===== src/rtl/fdd_pkg.sv =====
// Shared floppy-emulation definitions: MFM cell timing, sync pattern, encoder.
package fdd_pkg;

  localparam int unsigned MFM_CELL_CLKS  = 56;
  localparam int unsigned MFM_PULSE_CLKS = 4;
  localparam logic [15:0] MFM_SYNC_A1    = 16'h4489;

  typedef enum logic [1:0] {
    StIdle,
    StLoad,
    StRun
  } mfm_state_e;

  typedef struct packed {
    logic       sync;
    logic [7:0] data;
  } mfm_byte_t;

  // MFM pattern for one byte, cell 0 in bit 15. Cell 2k is the clock for data bit 7-k,
  // cell 2k+1 is the data bit itself.
  function automatic logic [15:0] mfm_encode(input logic prev_d, input logic [7:0] data);
    logic [15:0] cells;
    logic        p;
    cells = '0;
    p     = prev_d;
    for (int k = 0; k < 8; k++) begin
      cells[15-2*k] = ~p & ~data[7-k];
      cells[14-2*k] = data[7-k];
      p             = data[7-k];
    end
    return cells;
  endfunction

endpackage


===== src/rtl/mfm_cell_timer.sv =====
// MFM cell timer: counts clocks within a cell and cells within a byte, and
// flags cell end, byte end and whether the next cycle lies in the pulse window.
module mfm_cell_timer
  import fdd_pkg::*;
(
  input  logic fclk,
  input  logic rst_n,
  input  logic run,
  output logic cell_end,
  output logic byte_end,
  output logic pulse_next
);

  localparam logic [5:0] CNT_LAST  = 6'(MFM_CELL_CLKS - 1);
  localparam logic [5:0] PULSE_LEN = 6'(MFM_PULSE_CLKS);

  logic [5:0] cnt_q, cnt_d;
  logic [3:0] idx_q, idx_d;

  assign cell_end = (cnt_q == CNT_LAST);
  assign byte_end = cell_end && (idx_q == 4'd15);

  // Counters advance only while running; otherwise they sit at zero.
  always_comb begin
    cnt_d = '0;
    idx_d = '0;
    if (run) begin
      if (cell_end) begin
        cnt_d = '0;
        idx_d = idx_q + 4'd1;
      end else begin
        cnt_d = cnt_q + 6'd1;
        idx_d = idx_q;
      end
    end
  end

  // Lets the parent register rdat_n so it lines up with the cell start.
  assign pulse_next = (cnt_d < PULSE_LEN);

  // Counter state.
  always_ff @(posedge fclk or negedge rst_n) begin
    if (!rst_n) begin
      cnt_q <= '0;
      idx_q <= '0;
    end else begin
      cnt_q <= cnt_d;
      idx_q <= idx_d;
    end
  end

endmodule


===== src/rtl/mfm_flux_gen.sv =====
// MFM flux pulse generator: serialises track bytes into active-low read pulses,
// produces the index pulse and substitutes gap filler on underrun.
// Optional index logic is enabled by defining MFM_FLUX_INDEX_EN.
module mfm_flux_gen
  import fdd_pkg::*;
#(
  parameter int unsigned TRACK_BYTES = 6250,
  parameter int unsigned INDEX_BYTES = 100,
  parameter logic [7:0]  FILL_BYTE   = 8'h4E
) (
  input  logic       fclk,
  input  logic       rst_n,
  input  logic       enable,
  input  logic [7:0] byte_data,
  input  logic       byte_sync,
  input  logic       byte_valid,
  output logic       byte_ready,
  output logic       rdat_n,
  output logic       index_n,
  output logic       track_start,
  output logic       underrun
);

  localparam int unsigned CW = (TRACK_BYTES > 1) ? $clog2(TRACK_BYTES) : 1;
  localparam logic [CW-1:0] LAST_BYTE = CW'(TRACK_BYTES - 1);

`ifdef MFM_FLUX_INDEX_EN
  localparam bit INDEX_EN = 1'b1;
`else
  localparam bit INDEX_EN = 1'b0;
`endif

  mfm_state_e state_q, state_d;

  mfm_byte_t      hold_q, hold_d;
  logic           hold_full_q, hold_full_d;
  logic [15:0]    shift_q, shift_d;
  logic           prev_d_q, prev_d_d;
  logic [CW-1:0]  byte_cnt_q, byte_cnt_d;
  logic           rdat_n_q, rdat_n_d;
  logic           index_n_q, index_n_d;
  logic           track_start_q, track_start_d;
  logic           underrun_q, underrun_d;

  logic      run;
  logic      load;
  logic      xfer;
  logic      in_index;
  mfm_byte_t src;
  logic      cell_end;
  logic      byte_end;
  logic      pulse_next;

  assign run  = (state_q == StRun) && enable;
  assign load = (state_q == StLoad) || (run && byte_end);
  assign xfer = byte_valid && !hold_full_q;

  mfm_cell_timer u_timer (
    .fclk       (fclk),
    .rst_n      (rst_n),
    .run        (run),
    .cell_end   (cell_end),
    .byte_end   (byte_end),
    .pulse_next (pulse_next)
  );

  // Control FSM: IDLE -> LOAD (one boundary load) -> RUN; any enable drop in RUN aborts.
  always_comb begin
    state_d = state_q;
    unique case (state_q)
      StIdle:  if (enable) state_d = StLoad;
      StLoad:  state_d = StRun;
      StRun:   if (!enable) state_d = StIdle;
      default: state_d = StIdle;
    endcase
  end

  // Holding register, shifter, byte counter and registered output next-state.
  always_comb begin
    hold_d      = hold_q;
    hold_full_d = hold_full_q;
    shift_d     = shift_q;
    prev_d_d    = prev_d_q;
    byte_cnt_d  = byte_cnt_q;
    src         = hold_full_q ? hold_q : '{sync: 1'b0, data: FILL_BYTE};

    // A byte accepted during a load cycle lands after the load empties the slot.
    if (xfer) begin
      hold_d      = '{sync: byte_sync, data: byte_data};
      hold_full_d = 1'b1;
    end else if (load) begin
      hold_full_d = 1'b0;
    end

    if (load) begin
      shift_d    = src.sync ? MFM_SYNC_A1 : mfm_encode(prev_d_q, src.data);
      prev_d_d   = src.sync ? 1'b1 : src.data[0];
      byte_cnt_d = (byte_cnt_q == LAST_BYTE) ? '0 : byte_cnt_q + CW'(1);
    end else if (run && cell_end) begin
      // Rotate rather than shift; the pattern is reloaded before wrap-around matters.
      shift_d = {shift_q[14:0], shift_q[15]};
    end else if (state_d == StIdle) begin
      prev_d_d = 1'b0;
    end

    in_index      = (32'(byte_cnt_d) < INDEX_BYTES);
    rdat_n_d      = ~((state_d == StRun) && pulse_next && shift_d[15]);
    index_n_d     = ~(INDEX_EN && (state_d != StIdle) && in_index);
    underrun_d    = load && !hold_full_q;
    track_start_d = load && (byte_cnt_q == LAST_BYTE);
  end

  // State and output registers.
  always_ff @(posedge fclk or negedge rst_n) begin
    if (!rst_n) begin
      state_q       <= StIdle;
      hold_q        <= '0;
      hold_full_q   <= 1'b0;
      shift_q       <= '0;
      prev_d_q      <= 1'b0;
      byte_cnt_q    <= '0;
      rdat_n_q      <= 1'b1;
      index_n_q     <= 1'b1;
      track_start_q <= 1'b0;
      underrun_q    <= 1'b0;
    end else begin
      state_q       <= state_d;
      hold_q        <= hold_d;
      hold_full_q   <= hold_full_d;
      shift_q       <= shift_d;
      prev_d_q      <= prev_d_d;
      byte_cnt_q    <= byte_cnt_d;
      rdat_n_q      <= rdat_n_d;
      index_n_q     <= index_n_d;
      track_start_q <= track_start_d;
      underrun_q    <= underrun_d;
    end
  end

  assign byte_ready  = ~hold_full_q;
  assign rdat_n      = rdat_n_q;
  assign index_n     = index_n_q;
  assign track_start = track_start_q;
  assign underrun    = underrun_q;

endmodule

===== config.mk =====
export PLATFORM = asap7
export DESIGN_NAME = mfm_flux_gen
export DESIGN_NICKNAME = d
export VERILOG_FILES = /design/src/rtl/fdd_pkg.sv /design/src/rtl/mfm_cell_timer.sv /design/src/rtl/mfm_flux_gen.sv
export SDC_FILE = /design/constraint.sdc
export NUM_CORES = 1
export LEC_CHECK = 0
export BUFFER_PORTS_ARGS = -buffer_cell BUFx2_ASAP7_75t_R
export CAP_MARGIN = 30
export CORE_ASPECT_RATIO = 0.9
export CORE_UTILIZATION = 40
export CORNER = TC
export DETAILED_ROUTE_END_ITERATION = 7
export PLACE_DENSITY_LB_ADDON = 0.12
export RECOVER_POWER = 50
export SETUP_SLACK_MARGIN = 2.0
export SLEW_MARGIN = 20
export SYNTH_ARGS = -nofsm -noshare
export SYNTH_HDL_FRONTEND = slang
export SYNTH_SLANG_ARGS = --single-unit
export TNS_END_PERCENT = 10

===== constraint.sdc =====
# times in ps, capacitances in fF
create_clock -name fclk -period 420 [get_ports fclk]
set_input_delay 63 -clock fclk [delete_from_list [all_inputs] [get_ports fclk]]
set_output_delay 63 -clock fclk [all_outputs]
set_load 0.5 [all_outputs]

===== asap7_excerpts/config.mk =====
# Excerpt of asap7/config.mk
# The design's config.mk overrides what is set with ?=.
export DONT_USE_CELLS          = *x1p*_ASAP7* *xp*_ASAP7*
export DONT_USE_CELLS          += SDF* ICG*
export PLACE_DENSITY ?= 0.60
export MIN_ROUTING_LAYER       ?= M2
export MIN_CLK_ROUTING_LAYER   ?= M4
export MAX_ROUTING_LAYER       ?= M7

===== asap7_excerpts/tech.lef =====
# Excerpt of asap7/lef/asap7_tech_1x_201209.lef
LAYER M1
  TYPE ROUTING ;
  DIRECTION VERTICAL ;
  PITCH 0.036 ;
  WIDTH 0.018 ;
END M1
LAYER M2
  TYPE ROUTING ;
  DIRECTION HORIZONTAL ;
  WIDTH 0.018 ;
  PITCH 0.045 0.036 ;
END M2
LAYER M3
  TYPE ROUTING ;
  DIRECTION VERTICAL ;
  PITCH 0.036 ;
  WIDTH 0.018 ;
END M3
LAYER M4
  TYPE ROUTING ;
  DIRECTION HORIZONTAL ;
  PITCH 0.048 ;
  WIDTH 0.024 ;
END M4
LAYER M5
  TYPE ROUTING ;
  DIRECTION VERTICAL ;
  PITCH 0.048 ;
  WIDTH 0.024 ;
END M5
LAYER M6
  TYPE ROUTING ;
  DIRECTION HORIZONTAL ;
  PITCH 0.064 ;
  WIDTH 0.032 ;
END M6
LAYER M7
  TYPE ROUTING ;
  DIRECTION VERTICAL ;
  PITCH 0.064 ;
  WIDTH 0.032 ;
  TYPE ROUTING ;
  DIRECTION VERTICAL ;
END M7
# Excerpt of asap7/lef/asap7sc7p5t_28_R_1x_220121a.lef
SITE asap7sc7p5t
  CLASS CORE ;
  SIZE 0.054 BY 0.270 ;
END asap7sc7p5t

===== asap7_excerpts/setRC.tcl =====
# Excerpt of asap7/setRC.tcl
# Resistance in kohm and capacitance in fF, per um of wire. Final timing uses extracted values instead.
set_layer_rc -layer M2 -resistance 4.62311E-02 -capacitance 1.84542E-01
set_layer_rc -layer M3 -resistance 3.63251E-02 -capacitance 1.53955E-01
set_layer_rc -layer M4 -resistance 2.03083E-02 -capacitance 1.89434E-01
set_layer_rc -layer M5 -resistance 1.93005E-02 -capacitance 1.71593E-01
set_layer_rc -layer M6 -resistance 1.18619E-02 -capacitance 1.76146E-01
set_layer_rc -layer M7 -resistance 1.25311E-02 -capacitance 1.47030E-01
set_wire_rc -signal -resistance 3.23151E-02 -capacitance 1.73323E-01
set_wire_rc -clock -resistance 5.13971E-02 -capacitance 1.44549E-01

===== asap7_excerpts/cells.lib =====
/* An excerpt, not the whole library; the values are those that the flow read. It holds, for a
   selection of cell families, the type with the most total area after synthesis of run 1. It also
   covers part of the worst setup path after layout of run 1. Delay tables are given for some arcs
   of that path. All files have the units and conditions of the first. Other cells, attributes and
   tables are omitted. */
/* asap7/lib/NLDM/asap7sc7p5t_AO_RVT_TT_nldm_211120.lib.gz */
library (asap7sc7p5t_AO_RVT_TT_nldm_211120) {
  delay_model : table_lookup;
  capacitive_load_unit (1,ff);
  leakage_power_unit : "1pW";
  time_unit : "1ps";
  voltage_unit : "1V";
  nom_temperature : 25;
  nom_voltage : 0.7;
  operating_conditions (PVT_0P7V_25C) {
    process : 1;
    temperature : 25;
    voltage : 0.7;
  }
  cell (AO21x1_ASAP7_75t_R) {
    area : 0.08748;
    leakage_power () {
      value : 121.333;
    }
    pin (Y) {
      direction : output;
      function : "(A1 * A2) + (B)";
    }
    pin (A1) {
      direction : input;
      capacitance : 0.556025;
    }
    pin (A2) {
      direction : input;
      capacitance : 0.57002;
    }
    pin (B) {
      direction : input;
      capacitance : 0.570737;
    }
  }
}
/* asap7/lib/NLDM/asap7sc7p5t_INVBUF_RVT_TT_nldm_220122.lib.gz */
library (asap7sc7p5t_INVBUF_RVT_TT_nldm_211120) {
  cell (INVx1_ASAP7_75t_R) {
    area : 0.04374;
    leakage_power () {
      value : 51.1588;
    }
    pin (Y) {
      direction : output;
      function : "!A";
    }
    pin (A) {
      direction : input;
      capacitance : 0.619928;
    }
  }
}
/* asap7/lib/NLDM/asap7sc7p5t_OA_RVT_TT_nldm_211120.lib.gz */
library (asap7sc7p5t_OA_RVT_TT_nldm_211120) {
  lu_table_template (delay_template_7x7_x1) {
    variable_1 : input_net_transition;
    variable_2 : total_output_net_capacitance;
  }
  cell (OA211x2_ASAP7_75t_R) {
    area : 0.11664;
    leakage_power () {
      value : 158.446;
    }
    pin (Y) {
      direction : output;
      function : "(A1 * B * C) + (A2 * B * C)";
    }
    pin (A1) {
      direction : input;
      capacitance : 0.488092;
    }
    pin (A2) {
      direction : input;
      capacitance : 0.516908;
    }
    pin (B) {
      direction : input;
      capacitance : 0.393812;
    }
    pin (C) {
      direction : input;
      capacitance : 0.404454;
    }
  }
  cell (OA21x2_ASAP7_75t_R) {
    area : 0.10206;
    pin (Y) {
      direction : output;
      function : "(A1 * B) + (A2 * B)";
      timing () {
        related_pin : "A1";
        timing_sense : positive_unate;
        timing_type : combinational;
        cell_fall (delay_template_7x7_x1) {
          index_1 ("5, 10, 20, 40, 80, 160, 320");
          index_2 ("1.44, 2.88, 5.76, 11.52, 23.04, 46.08, 92.16");
          values ( \
            "23.8591, 27.3456, 33.0815, 43.1277, 62.1637, 99.7438, 174.61", \
            "25.1168, 28.5936, 34.3381, 44.4101, 63.4601, 101.034, 175.903", \
            "27.6404, 31.1131, 36.8611, 46.9376, 66.0017, 103.549, 178.44", \
            "32.2388, 35.7356, 41.5246, 51.5884, 70.4543, 108.009, 182.874", \
            "39.1001, 42.8197, 48.804, 59.0562, 78.017, 115.582, 190.418", \
            "49.133, 53.105, 59.41, 69.9982, 89.3092, 126.96, 201.885", \
            "63.2581, 67.6833, 74.4906, 85.5832, 104.962, 142.539, 217.486" \
          );
        }
      }
    }
    pin (A1) {
      direction : input;
      capacitance : 0.554684;
    }
    pin (A2) {
      direction : input;
      capacitance : 0.584891;
    }
    pin (B) {
      direction : input;
      capacitance : 0.572654;
    }
  }
}
/* asap7/lib/NLDM/asap7sc7p5t_SEQ_RVT_TT_nldm_220123.lib */
library (asap7sc7p5t_SEQ_RVT_TT_nldm_220123) {
  cell (DFFASRHQNx1_ASAP7_75t_R) {
    area : 0.37908;
    leakage_power () {
      value : 288.555;
    }
    pin (QN) {
      direction : output;
      function : "IQN";
    }
    pin (CLK) {
      direction : input;
      capacitance : 0.462899;
    }
    pin (D) {
      direction : input;
      capacitance : 0.561679;
    }
    pin (RESETN) {
      direction : input;
      capacitance : 0.73979;
    }
    pin (SETN) {
      direction : input;
      capacitance : 1.07945;
    }
    ff (IQN,IQNN) {
      clear : "!SETN";
      clocked_on : "CLK";
      next_state : "!D";
      preset : "!RESETN";
    }
  }
}
/* asap7/lib/NLDM/asap7sc7p5t_SIMPLE_RVT_TT_nldm_211120.lib.gz */
library (asap7sc7p5t_SIMPLE_RVT_TT_nldm_211120) {
  lu_table_template (delay_template_7x7_x1) {
    variable_1 : input_net_transition;
    variable_2 : total_output_net_capacitance;
  }
  cell (NOR2x1_ASAP7_75t_R) {
    area : 0.08748;
    leakage_power () {
      value : 82.0628;
    }
    pin (Y) {
      direction : output;
      function : "(!A * !B)";
    }
    pin (A) {
      direction : input;
      capacitance : 1.00136;
    }
    pin (B) {
      direction : input;
      capacitance : 1.01718;
    }
  }
  cell (OR3x1_ASAP7_75t_R) {
    area : 0.08748;
    pin (Y) {
      direction : output;
      function : "(A) + (B) + (C)";
      timing () {
        related_pin : "A";
        timing_sense : positive_unate;
        timing_type : combinational;
        cell_fall (delay_template_7x7_x1) {
          index_1 ("5, 10, 20, 40, 80, 160, 320");
          index_2 ("0.72, 1.44, 2.88, 5.76, 11.52, 23.04, 46.08");
          values ( \
            "25.7458, 29.3404, 35.2803, 45.5561, 64.7056, 102.143, 176.808", \
            "26.7856, 30.3813, 36.3023, 46.604, 65.7187, 103.179, 177.828", \
            "29.6559, 33.2429, 39.1567, 49.4658, 68.614, 106.062, 180.722", \
            "35.1281, 38.7962, 44.7739, 55.0552, 74.2353, 111.694, 186.353", \
            "43.2963, 47.0516, 53.1983, 63.8639, 83.2008, 120.714, 195.362", \
            "55.0486, 59.0514, 65.3853, 75.8466, 95.5756, 133.269, 208.129", \
            "72.1277, 76.5694, 83.3569, 94.335, 113.851, 151.605, 226.904" \
          );
        }
      }
    }
    pin (A) {
      direction : input;
      capacitance : 0.591509;
    }
    pin (B) {
      direction : input;
      capacitance : 0.553062;
    }
    pin (C) {
      direction : input;
      capacitance : 0.553348;
    }
  }
}

## Word level (Yosys, flattened, before mapping)

Cells that the tools add are included.
W data, S select, Z words.

| cells by class | value |
|---|---|
| add/sub/neg operators | 3 |
| magnitude comparators | 1 |
| equal/unequal tests | 8 |
| multiplexer cells | 18 |
| bitwise gates (word level) | 19 |
| reductions and logical operators | 17 |

Operators with widths:

| operator | number |
|---|---|
| $mux W16 | 3 |
| $add A13 B1 Y13 const B | 1 |
| $eq A13 B13 Y1 const B | 1 |
| $mux W13 | 1 |
| $mux W6 | 2 |
| $not A1 Y1 | 11 |
| $logic_and A1 B1 Y1 | 9 |
| $mux W9 | 1 |
| $and A1 B1 Y1 | 8 |
| $mux W4 | 2 |
| $add A6 B1 Y6 const B | 1 |
| $eq A6 B6 Y1 const B | 1 |
| $lt A6 B3 Y1 const B | 1 |
| $mux W1 | 6 |
| $pmux W2 S3 | 1 |
| $reduce_bool A2 Y1 | 3 |
| $add A4 B1 Y4 const B | 1 |
| $eq A2 B2 Y1 const B | 2 |
| $eq A4 B4 Y1 const B | 1 |
| $logic_not A2 Y1 | 2 |
| $mux W2 | 2 |
| $eq A2 B1 Y1 const B | 1 |
| $ne A2 B1 Y1 const B | 1 |
| $ne A2 B2 Y1 const B | 1 |
| 3 further kinds | 3 |

| storage, ports and cells | value |
|---|---|
| register bits after elaboration | 55 |
| input bits | 13 |
| output and inout port bits | 5 |
| logic and storage cells | 79 |

## Longest topological paths before layout

Gate-level depths: netlist of run 1.

| logic depth | value |
|---|---|
| word-level depth | 7 |
| gate-level depth with buffers | 7 |
| depth with buffers taken out | 5 |

## Cells and area by module

A second synthesis of run 1 with hierarchy kept.

| second synthesis, totals | value |
|---|---|
| cell total of the unflattened synthesis | 271 |
| area total of the unflattened synthesis | 40.911 sq um |

Modules (own cells, without submodules):

| module | times used | cells an instance | area an instance (sq um) | seq. area each (sq um) |
|---|---|---|---|---|
| mfm_flux_gen | 1 | 218 | 33.155 | 17.059 |
| mfm_cell_timer | 1 | 53 | 7.757 | 3.791 |

## Worst setup path after synthesis of run 1

No wires, ideal clock.

| timing path | value |
|---|---|
| path kind | register -> register |
| start point | reg u_timer.cnt_q[0] |
| end point | reg byte_cnt_q[10] |
| setup time | 18.9 ps |
| data arrival time | 321.6 ps |
| required time | 401.1 ps |
| slack | 79.5 ps |
| cell stages (with the launch flop) | 7 |
| cell sequence | DFFASRHQNx1 > OR3x1 > OR5x1 > OA21x2 > BUFx3 > OR5x1 > XOR2x2 |

| on the way | value |
|---|---|
| cells in the longest elaborated chain, start to end | 4 |

RTL lines:

| item | RTL line | text |
|---|---|---|
| start, declared | mfm_cell_timer.sv:17 | `logic [5:0] cnt_q, cnt_d;` |
| start signal, assigned | mfm_cell_timer.sv:47 | `cnt_q <= cnt_d;` |
| $eq A6 B6 Y1 | mfm_cell_timer.sv:20 | `assign cell_end = (cnt_q == CNT_LAST);` |
| $logic_and A1 B1 Y1 | mfm_cell_timer.sv:21 | `assign byte_end = cell_end && (idx_q == 4'd15);` |
| $logic_and A1 B1 Y1 | mfm_flux_gen.sv:55 | `assign load = (state_q == StLoad) \|\| (run && byte_end);` |
| $logic_or A1 B1 Y1 | mfm_flux_gen.sv:55 |  |
| end signal, assigned | mfm_flux_gen.sv:132 | `byte_cnt_q <= byte_cnt_d;` |
| end, declared | mfm_flux_gen.sv:39 | `logic [CW-1:0] byte_cnt_q, byte_cnt_d;` |

Every way passes these cells.
A chain may end at the register's enable or synchronous reset.

## Worst setup path in the final report of run 1

Same ends and word-level chain as after synthesis.

## Cells and area after synthesis of run 1, for the excerpt's cell types

Instances and area:

| cell | number | total area (sq um) |
|---|---|---|
| DFFASRHQNx1 | 55 | 20.849 |
| AO21x1 | 23 | 2.012 |
| NOR2x1 | 17 | 1.487 |
| OA211x2 | 11 | 1.283 |
| INVx1 | 26 | 1.137 |
| OR3x1 | 12 | 1.050 |
| OA21x2 | 3 | 0.306 |
| types not in the excerpt (23) | 109 | 11.912 |
| all cells | 256 | 40.037 |

## Worst setup path after layout of run 1, arc by arc

With extracted wires. A load is pins plus wire; the timer also models wire resistance, so a delay can differ from the table's value at that load.

| launch | value |
|---|---|
| path kind | register -> register |
| clock arrival at the launching flip-flop | 57.9 ps |

Arc by arc:

| cell | arc | edges | input wire delay (ps) | input transition (ps) | fanout | load (fF) | arc delay (ps) | output arrival (ps) |
|---|---|---|---|---|---|---|---|---|
| DFFASRHQNx1 | CLK to QN | rise to fall | 0.0 | 47.0 | 5 | 4.77 | 88.0 | 145.9 |
| OR3x1 | A to Y | fall to fall | 0.4 | 53.2 | 5 | 3.59 | 49.9 | 196.2 |
| OR5x1 | D to Y | fall to fall | 0.5 | 32.8 | 4 | 3.57 | 64.6 | 261.3 |
| OA21x2 | A1 to Y | fall to fall | 0.2 | 37.3 | 21 | 16.74 | 56.7 | 318.3 |
| OR5x1 | D to Y | fall to fall | 5.7 | 70.3 | 1 | 1.00 | 57.3 | 381.2 |
| XOR2x2 | B to Y | fall to rise | 0.0 | 18.7 | 1 | 0.62 | 35.1 | 416.4 |

| at the end point | value |
|---|---|
| data arrival time | 416.4 ps |
| required time | 465.3 ps |
| slack | 48.9 ps |

==> results of run 1 <==
[routing by layer]
metal	global-route usage [%]	routed length, um
M7	0	0
M6	0	0
M5	1.13	9
M4	1.74	42
M3	11.9	340
M2	14.3	282
[sequential cells by signal, summed over array words and instances, names as in the netlist, 2 cells and up]
register / cells
byte_cnt_q: 13
hold_q: 9
shift_q: 16
state_q: 2
u_timer.cnt_q: 6
u_timer.idx_q: 4
[kinds of logic after synthesis]
group | synth area share, %
AOI/OAI and AO/OA | 18.9
xor gates and xnor gates | 4.01
other | 0.109
buffers and inverters | 4.88
DFF | 52.1
and+or+nand+nor | 20.0
[cell usage after synthesis (3+ instances only)]
cell and n:
OAI22x1 5, OA21x2 3, AND4x1 3, BUFx2 10, XOR2x2 7, AOI21x1 6, OR5x1 7, OA211x2 11
NAND2x1 10, AND3x1 9, AO21x1 23, DFFASRHQNx1 55, OR4x1 9, AO32x1 4, AND2x2 10, INVx1 26
OAI21x1 9, AO22x1 4, OR3x1 12, OR2x2 4, XNOR2x2 3, NOR2x1 17
[report_power, final]
group / total, W / switching [W] / internal (W)
sequential: 0.000255 / 0.0000536 / 0.000201
combinational: 0.000201 / 0.000103 / 0.0000975
clock: 0.0000769 / 0.0000475 / 0.0000294
[area by class of cell]
type	instances	area (um2)
Sequential cell	55	20.8
Timing Repair Buffer	18	1.33
Inverter	26	1.14
Clock buffer	7	0.714
Clock inverter	1	0.0875
Tie cell	56	2.45
Multi-Input combinational cell	163	17.2
Tap cell	68	1.98
Fill cell	517	50.4
[final timing paths]
path,from,endpoint,slack [ps]
max,u_timer.cnt_q[0]$_DFF_PN0_,byte_cnt_q[10]$_DFFE_PN0P_,49
min in group asynchronous,rst_n,shift_q[6]$_DFFE_PN0P_,23
max in group asynchronous,rst_n,shift_q[9]$_DFFE_PN0P_,289
max reg2reg,u_timer.cnt_q[0]$_DFF_PN0_,byte_cnt_q[10]$_DFFE_PN0P_,49
min reg2reg,shift_q[8]$_DFFE_PN0P_,shift_q[8]$_DFFE_PN0P_,56
min,byte_sync,hold_q[8]$_DFFE_PN0P_,15
[metrics by stage]
stage               util [%]  hold WS, ps  cell area [um2]
CTS                     47.6         13.1             45.8
detailed placement      46.7         57.3             45.0
finish                  47.6         15.3             45.7
global route            47.6         11.2             45.7
floorplan                  -         36.3             42.4
global placement        46.7         58.3             45.0
[critical path, stage by stage, from the launching register on]
cell	delay [ps]
DFFASRHQNx1	88
OR3x1	50
OR5x1	65
OA21x2	57
OR5x1	57
XOR2x2	35
==> results by group, run 1 <==
Logic synthesis
  • Leading area contributor after synthesis: DFFASRHQNx1
  • Flop and latch count out of synthesis: 55
  • Synth cell types: 30
  • Post-synth top area share: a little over half
  • Seq/Total Area, Yosys: between 50% and 60%
  • Top_reg_cell synth: DFFASRHQNx1
  • Synth Cell Area: between 40 and 50 um2
  • Synth warn: 1
  • Synth Instances: ~260
  • Avg Cell Area, Syn: 0.156 um2
  • Ranking of synthesized cells by area: DFFASRHQNx1, AO21x1, NOR2x1, OA211x2, INVx1
  • Ys async rst share: 100%

Layout
  • Most common cell after layout, fill and taps aside: TIEHIx1
  • Share of post-route cells with drive strength above 1: 19.9%
  • Number of diodes: 0
  • Post-route insts no fill: about 390
  • Layout area overhead: 14.2%
  • Fin nets: approximately 340
  • Commonest non-fill, non-tap cells in the layout: TIEHIx1, DFFASRHQNx1, INVx1, AO21x1, BUFx2

Critical path
  • CP max FO: 21
  • Worst R2R Path Depth: 5
  • Startpoint types: register
  • Worst EP required: 465 ps
  • Crit end category: register
  • CP arrival: approximately 420 ps
  • Worst Setup Path Type: reg -> reg

Floorplan
  • Die Ht: 11.5 um
  • Full die area: between 100 and 150 um2
  • Core area: between 90 and 100 um2
  • Row cnt: 34
  • Die width: around 13 um
  • # IOs: 18
  • Starting Density: approximately two fifths

Clocking
  • Htree depth: 2
  • Setup Fix Bufs, Post-CTS: 0
  • TritonCTS Sinks: 55
  • Cts bufs inserted: 5
  • Clk pin slew, worst setup/hold paths: 47 ps
  • Worst-Skew Late Latency: between 50 and 60 ps
  • Clock Tree Buf Depth: 2
  • CTS Hold Bufs: 0
  • Post-CTS sizing: 0
  • CTS tree: done
  • Clk root buf: BUFx2

GRT
  • Global route overflow: 0
  • First-pass GRT wire length: roughly 1200 um
  • Global-route total usage across every layer: under 10%
  • Largest net degree at the start of global routing: 39
  • Number of global-route vias before repair: between 2000 and 2500

Timing
  • FMAX: approximately 2700 MHz
  • Setup slack after layout: slightly below 50 ps
  • Min Clock Period, post-route: 371 ps
  • Slew @ Worst Pin: ~170 ps
  • Max Transition Viols Final: 0
  • Setup TNS Final: 0 ps
  • Clock skew: about 6.3 ps
  • Fin. Hold Viols: 0
  • RSZ-0062 raised after global routing: false
  • Final worst path period share: approximately 88%
  • Final setup fails: 0
  • Slew HR: 45.8%

Route
  • DR vias: 2561
  • TritonRoute pass-1 iters: 3
  • Vias per Instance: roughly 6.5
  • Drt total wl: slightly below 700 um
  • Wire per inst: between 1.5 and 2 um
  • DRT iter0 DRCs: around 160
  • Detail Route Antenna Nets: 0
  • DRC: 0

Place
  • Pre-CTS setup slack: 57.4 ps
  • Routability cong.: approximately 0.53
  • HPWL Detailed: 499 um
  • Port buffer count: 16
  • DP Cell Count: between 300 and 400

Flow run
  • Max_cap viols: 0

Status
  • Status: finished clean

Power and ir drop
  • PwrDens: between 10000 and 15000 nW/um2
  • Design Power: approximately 0.00053 W
  • Worst vdd ir: ~2.7 mV
  • P_leak: 26.6 nW

Worst hold path
  • Type of the most critical hold path: in -> reg
  • Worst hold path stage count: 2
Note: power is estimated with default switching activity, not from simulation.
==> run 2: changes to the inputs <==
clock period = 470 ps   (was 420 ps; I/O delays follow)
==> run 2 against run 1 <==
Against the previous run: global-route usage barely moved; largest power group unchanged; combinational power fell by 11%; non-clock buffer count did not move; sequential share of layout area rose by 0.073 points; final cell count did not move; clock power fell by 13%; critical path type unchanged; via count fell by 0.74%; hold slack improved by 4.2 ps; final area fell by 0.16%.
==> results by group, run 2 (synthesis gave the netlist of run 1 again) <==
Timing
  • Final worst path period share: 79.9% (-8.4 points)
  • FMAX: 2660 MHz (-1.2%)
  • Slew HR: 45.8% (about the same)
  • Min Hold Slack: 19.6 ps (+4.23 ps)
  • Min Clock Period, post-route: 376 ps (+4.66 ps)
  • Max Transition Viols Final: 0 (unchanged)
  • Final setup fails: 0 (unchanged)
  • Fin. Hold Viols: 0 (unchanged)
  • RSZ-0062 raised after global routing: false
  • Clock skew: 8.43 ps (+2.14 ps)
  • Slew @ Worst Pin: 173 ps (+0.0162 ps)
  • Setup TNS Final: 0 ps (unchanged)

Clocking
  • Worst-Skew Late Latency: 61 ps (+3 ps)
  • Post-CTS sizing: 0 (unchanged)
  • Setup Fix Bufs, Post-CTS: 0 (unchanged)
  • TritonCTS Sinks: 55 (unchanged)
  • Htree depth: 2 (unchanged)
  • Clk root buf: BUFx2
  • CTS tree: done
  • Cts bufs inserted: 5 (unchanged)
  • CTS Hold Bufs: 0 (unchanged)
  • Clock Tree Buf Depth: 2 (unchanged)
  • Clk pin slew, worst setup/hold paths: 52 ps (+5 ps)

Layout
  • Commonest non-fill, non-tap cells in the layout: TIEHIx1, DFFASRHQNx1, INVx1, AO21x1, BUFx2
  • Most common cell after layout, fill and taps aside: TIEHIx1
  • Number of diodes: 0 (unchanged)
  • Top reg by flops: shift_q
  • Biggest regs: shift_q x16, byte_cnt_q x13, hold_q x9
  • Share of post-route cells with drive strength above 1: 19.9% (unchanged)
  • Layout area overhead: 14.1%
  • Fin nets: 338 (unchanged)
  • Largest register FFs: 16 (unchanged)
  • Fin area: 45.7 um2 (-0.16%)
  • Utilization after layout: 47.5% (-0.076 points)

Place
  • Port buffer count: 16 (unchanged)
  • HPWL Detailed: 497 um (-0.42%)
  • Placed inst area: 45.0 um2 (unchanged)
  • Routability cong.: 0.548 (+4.3%)

Floorplan
  • # IOs: 18 (unchanged)
  • Row cnt: 34 (unchanged)
  • Die width: 12.5 um (unchanged)
  • Die Ht: 11.5 um (unchanged)
  • Full die area: 144 um2 (unchanged)
  • Core area: 96.2 um2 (unchanged)
  • Starting Density: 41.6% (unchanged)

Critical path
  • Startpoint types: register
  • Reg-to-reg endpoint: byte_cnt_q[10]$_DFFE_PN0P_
  • Crit path launch: u_timer.cnt_q[0]$_DFF_PN0_
  • Worst Setup Path Type: reg -> reg
  • Flop2flop setup slack: 94 ps (+45 ps)
  • CP endpoint: byte_cnt_q[10]$_DFFE_PN0P_
  • Worst R2R Path Depth: 5 (unchanged)
  • Worst EP required: 517 ps (+52 ps)
  • Reg2reg start: u_timer.cnt_q[0]$_DFF_PN0_
  • CP max FO: 21 (unchanged)
  • CP arrival: 423 ps (+6 ps)
  • Crit end category: register

Route
  • M3 WL post-DR: 324 um (-4.7%)
  • M2 WL: 295 um (+4.6%)
  • Wire per inst: 1.71 um (-0.30%)
  • Drt total wl: 672 um (-0.30%)
  • Detail Route Antenna Nets: 0 (unchanged)
  • TritonRoute pass-1 iters: 4 (+1)
  • Vias per Instance: 6.45 (-0.74%)
  • DRC: 0 (unchanged)
  • Routed wl M4: 41 um (-2.4%)
  • DR vias: 2542 (-0.74%)
  • DRT iter0 DRCs: 78 (-51%)

Power and ir drop
  • Switch Pwr: 0.000183 W (-10%)
  • Clock power share: 14.1% (-0.4 points)
  • P_leak: 26.5 nW (-0.38%)
  • Internal: 0.000290 W (-12%)
  • Comb pwr share: 37.9% (+0.2 points)
  • Worst vdd ir: 3.41 mV (+27%)
  • Flop pwr share: 48.0% (about the same)
  • Switching portion of total power: 38.7% (+0.37 points)
  • PwrDens: 10400 nW/um2 (-11%)

Flow run
  • Max_cap viols: 0 (unchanged)

GRT
  • Number of global-route vias before repair: 2383 (-0.75%)
  • First-pass GRT wire length: 1140 um (-0.78%)
  • Global route overflow: 0 (unchanged)
  • Global-route total usage across every layer: 5.92% (-0.034 points)
  • Largest net degree at the start of global routing: 39 (unchanged)

Worst hold path
  • Type of the most critical hold path: in -> reg

Status
  • Status: finished clean
==> run 2: worst max-delay path: stages, from the launching register on <==
cell	delay [ps]
DFFASRHQNx1	90
OR3x1	50
OR5x1	65
OA21x2	56
OR5x1	58
XOR2x2	35
==> run 2: cell type report <==
type                            count  area [um2]
Sequential cell                    55        20.8
Inverter                           26        1.14
Multi-Input combinational cell    163        17.2
Fill cell                         528        50.5
Tap cell                           68        1.98
Clock inverter                      1      0.0875
Clock buffer                        7       0.642
Tie cell                           56        2.45
Timing Repair Buffer               18        1.33
==> run 2: worst min path at each step <==
| stage | startpoint | endpoint | slack (ps) | depth (start not counted) |
|---|---|---|---|---|
| after floorplan | rst_n | rdat_n$_DFF_PN1_ | 44 | 0 |
| after global placement | shift_q[8]$_DFFE_PN0P_ | shift_q[8]$_DFFE_PN0P_ | 58 | 1 |
| after detailed placement | shift_q[8]$_DFFE_PN0P_ | shift_q[8]$_DFFE_PN0P_ | 58 | 1 |
| after CTS | byte_data[6] | hold_q[6]$_DFFE_PN0P_ | 19 | 2 |
| after global routing | byte_data[7] | hold_q[7]$_DFFE_PN0P_ | 17 | 2 |
| final | byte_data[3] | hold_q[3]$_DFFE_PN0P_ | 20 | 2 |
==> run 2: per-layer routing <==
| layer | part of all wire (%) | GRT usage, % | up-vias |
|---|---|---|---|
| M1 | - | - | 986 |
| M2 | 44 | 14.4 | 1471 |
| M3 | 48 | 11.3 | 75 |
| M4 | 6.1 | 2.01 | 10 |
| M5 | 1.8 | 1.33 | 0 |
| M6 | 0 | 0 | 0 |
| M7 | 0 | 0 | - |
==> run 2: power groups by stage <==
stage / Clock [W] / Sequential, W / Combinational (W)
after floorplan: 0 / 0.000221 / 0.000168
after global placement: 0 / 0.000233 / 0.000179
after detailed placement: 0 / 0.000233 / 0.000180
after CTS: 0.0000681 / 0.000228 / 0.000180
after global routing: 0.0000716 / 0.000232 / 0.000191
final: 0.0000667 / 0.000227 / 0.000179
==> run 2: per-stage QoR <==
stage,worst slack [ps],total power [W],std cells
6_report,94.3,0.000473,394
5_1_grt,86.0,0.000494,394
3_5_place_dp,107,0.000413,386
2_1_floorplan,130,0.000389,311
4_1_cts,96.0,0.000477,394
3_3_place_gp,111,0.000412,386
==> run 3: changes to the inputs <==
clock period = 340 ps   (was 470 ps; I/O delays follow)
==> run 3 against run 2 <==
Against the previous run: register-to-register slack worse by 78 ps; via count is 5.3% higher; die area stayed put; sequential cell count stayed put; clock skew is 1.0 ps lower; power is 41% higher; maximum frequency is 16% higher; highest routed layer unchanged.
==> results by group, run 3 (synthesis gave the netlist of run 1 again) <==
GRT
  • First-pass GRT wire length: 1170 um (+2.4%)
  • Largest net degree at the start of global routing: 31 (-21%)
  • Number of global-route vias before repair: 2468 (+3.6%)
  • Global route overflow: 0 (unchanged)
  • Global-route total usage across every layer: 6.05% (+0.13 points)

Floorplan
  • Full die area: 144 um2 (unchanged)
  • Die Ht: 11.5 um (unchanged)
  • Die width: 12.5 um (unchanged)
  • Core area: 96.2 um2 (unchanged)
  • # IOs: 18 (unchanged)
  • Row cnt: 34 (unchanged)
  • Starting Density: 41.6% (unchanged)

Clocking
  • CTS tree: done
  • Post-CTS sizing: 0 (unchanged)
  • Worst-Skew Late Latency: 59 ps (about the same)
  • Clk pin slew, worst setup/hold paths: 48 ps (-3 ps)
  • Cts bufs inserted: 5 (unchanged)
  • Clk root buf: BUFx2
  • Htree depth: 2 (unchanged)
  • TritonCTS Sinks: 55 (unchanged)
  • Clock Tree Buf Depth: 2 (unchanged)

Route
  • Detail Route Antenna Nets: 0 (unchanged)
  • DRT iter0 DRCs: 67 (-14%)
  • Wire per inst: 1.68 um (-1.3%)
  • M3 WL post-DR: 345 um (+6.5%)
  • DRC: 0 (unchanged)
  • Drt total wl: 695 um (+3.4%)
  • Routed wl M4: 43 um (+4.9%)
  • TritonRoute pass-1 iters: 3 (-1)
  • M2 WL: 294 um (-0.34%)
  • Vias per Instance: 6.48 (+0.47%)
  • DR vias: 2677 (+5.3%)

Worst hold path
  • Type of the most critical hold path: in -> reg
  • Hold Crit Start: enable
  • Hold path endpoint: state_q[0]$_DFF_PN0_
  • Worst hold path stage count: 2 (unchanged)

Power and ir drop
  • P_leak: 28.9 nW (+9.1%)
  • Switch Pwr: 0.000254 W (+39%)
  • Worst vdd ir: 4.78 mV (+40%)
  • Flop pwr share: 45.5% (-2.5 points)
  • Internal: 0.000415 W (+43%)
  • PwrDens: 14200 nW/um2 (+37%)
  • Comb pwr share: 40.9% (+3.0 points)
  • Clock power share: 13.6% (-0.5 points)
  • Switching portion of total power: 37.9% (-0.77 points)
  • Design Power: 0.000669 W (+41%)

Critical path
  • Reg2reg start: u_timer.cnt_q[1]$_DFF_PN0_
  • Crit end category: register
  • Worst R2R Path Depth: 5 (unchanged)
  • Startpoint types: register
  • Worst Setup Path Type: reg -> reg
  • Flop2flop setup slack: 16 ps (-78 ps)
  • CP arrival: 366 ps (-56 ps)
  • CP max FO: 13 (-38%)
  • Reg-to-reg endpoint: byte_cnt_q[4]$_DFFE_PN0P_
  • Worst EP required: 383 ps (-134 ps)

Timing
  • Min Clock Period, post-route: 324 ps (-52.1 ps)
  • Slew @ Worst Pin: 139 ps (-34.7 ps)
  • Slew HR: 56.6% (+11 points)
  • FMAX: 3090 MHz (+16%)
  • RSZ-0062 raised after global routing: false
  • Clock skew: 7.43 ps (-0.999 ps)
  • Final setup fails: 0 (unchanged)
  • Fin. Hold Viols: 0 (unchanged)
  • Max Transition Viols Final: 0 (unchanged)
  • Setup TNS Final: 0 ps (unchanged)
  • Final worst path period share: 95.2% (+15 points)

Layout
  • Utilization after layout: 49.1% (+1.6 points)
  • Fin area: 47.2 um2 (+3.4%)
  • Layout area overhead: 17.9%
  • Top reg by flops: shift_q
  • Largest register FFs: 16 (unchanged)
  • Fill cells: 533 (+0.95%)
  • Number of diodes: 0 (unchanged)
  • Fin nets: 357 (+5.6%)
  • Most common cell after layout, fill and taps aside: TIEHIx1
  • Share of post-route cells with drive strength above 1: 24.3% (+4.4 points)
  • Commonest non-fill, non-tap cells in the layout: TIEHIx1, DFFASRHQNx1, BUFx2, INVx1, AO21x1
  • Biggest regs: shift_q x16, byte_cnt_q x13, hold_q x9

Status
  • Status: finished clean

Place
  • Placed inst area: 46.1 um2 (+2.5%)
  • Port buffer count: 16 (unchanged)
  • Routability cong.: 0.545 (-0.60%)
  • HPWL Detailed: 515 um (+3.7%)

Flow run
  • Max_cap viols: 0 (unchanged)
run 3: cell count changes in the layout (fill, tap and decap cells not counted), sizes merged:
cell | before | now
BUF | 25 | 45
INV | 27 | 26
run 3: worst max path at each step:
stage                               startpoint                    endpoint  slack [ps]  cells after the start
floorplan           u_timer.cnt_q[0]$_DFF_PN0_  byte_cnt_q[10]$_DFFE_PN0P_           5                      6
global placement    u_timer.cnt_q[2]$_DFF_PN0_   byte_cnt_q[4]$_DFFE_PN0P_          32                      5
detailed placement  u_timer.cnt_q[1]$_DFF_PN0_   byte_cnt_q[4]$_DFFE_PN0P_          28                      5
CTS                 u_timer.cnt_q[1]$_DFF_PN0_   byte_cnt_q[4]$_DFFE_PN0P_          17                      5
global route        u_timer.cnt_q[1]$_DFF_PN0_   byte_cnt_q[4]$_DFFE_PN0P_           6                      5
finish              u_timer.cnt_q[1]$_DFF_PN0_   byte_cnt_q[4]$_DFFE_PN0P_          16                      5
run 3: repair_timing:
item / 4_1_cts / 5_1_grt
hold endpoints to repair: 0 / 6
hold buffers: 0 / 6
setup buffers: 0 / 0
run 3: critical path, cell delays in order, from the launching register on:
cell	delay, ps
DFFASRHQNx1	70
OR3x1	45
OR5x1	55
OA21x2	44
OR5x1	54
XOR2x2	35
run 3: per-stage QoR:
stage / hold WS (ps) / setup slack [ps] / std cells
after floorplan: 24.3 / 4.89 / 311
after CTS: 1.88 / 17.2 / 407
after detailed placement: 58.9 / 27.8 / 399
after global placement: 58.4 / 31.5 / 399
final: 3.04 / 16.3 / 413
after global routing: 0.243 / 5.74 / 413
run 3: power groups by stage:
stage	clock, W	sequential (W)	combinational (W)
3_3_place_gp	0	0.000311	0.000274
5_1_grt	0.0000970	0.000309	0.000290
4_1_cts	0.0000920	0.000305	0.000276
6_report	0.0000908	0.000305	0.000274
3_5_place_dp	0	0.000311	0.000276
2_1_floorplan	0	0.000305	0.000234
run 3: final cells by class:
| cell class | count | area, um2 | area share (%) |
|---|---|---|---|
| inverter | 26 | 1.14 | 2.41 |
| tap | 68 | 1.98 | 4.20 |
| multi-input combinational | 163 | 17.2 | 36.4 |
| clock buffer | 8 | 0.714 | 1.51 |
| sequential | 55 | 20.8 | 44.2 |
| tie | 56 | 2.45 | 5.19 |
| timing repair buffer | 37 | 2.89 | 6.11 |
run 3: layer usage:
layer | vias to the layer above | part of all wire, % | GRT usage (%)
M7 | - | 0 | 0
M6 | 0 | 0 | 0
M5 | 0 | 1.6 | 1.33
M4 | 13 | 6.2 | 1.66
M3 | 100 | 50 | 11.9
M2 | 1540 | 42 | 14.6
M1 | 1024 | - | -
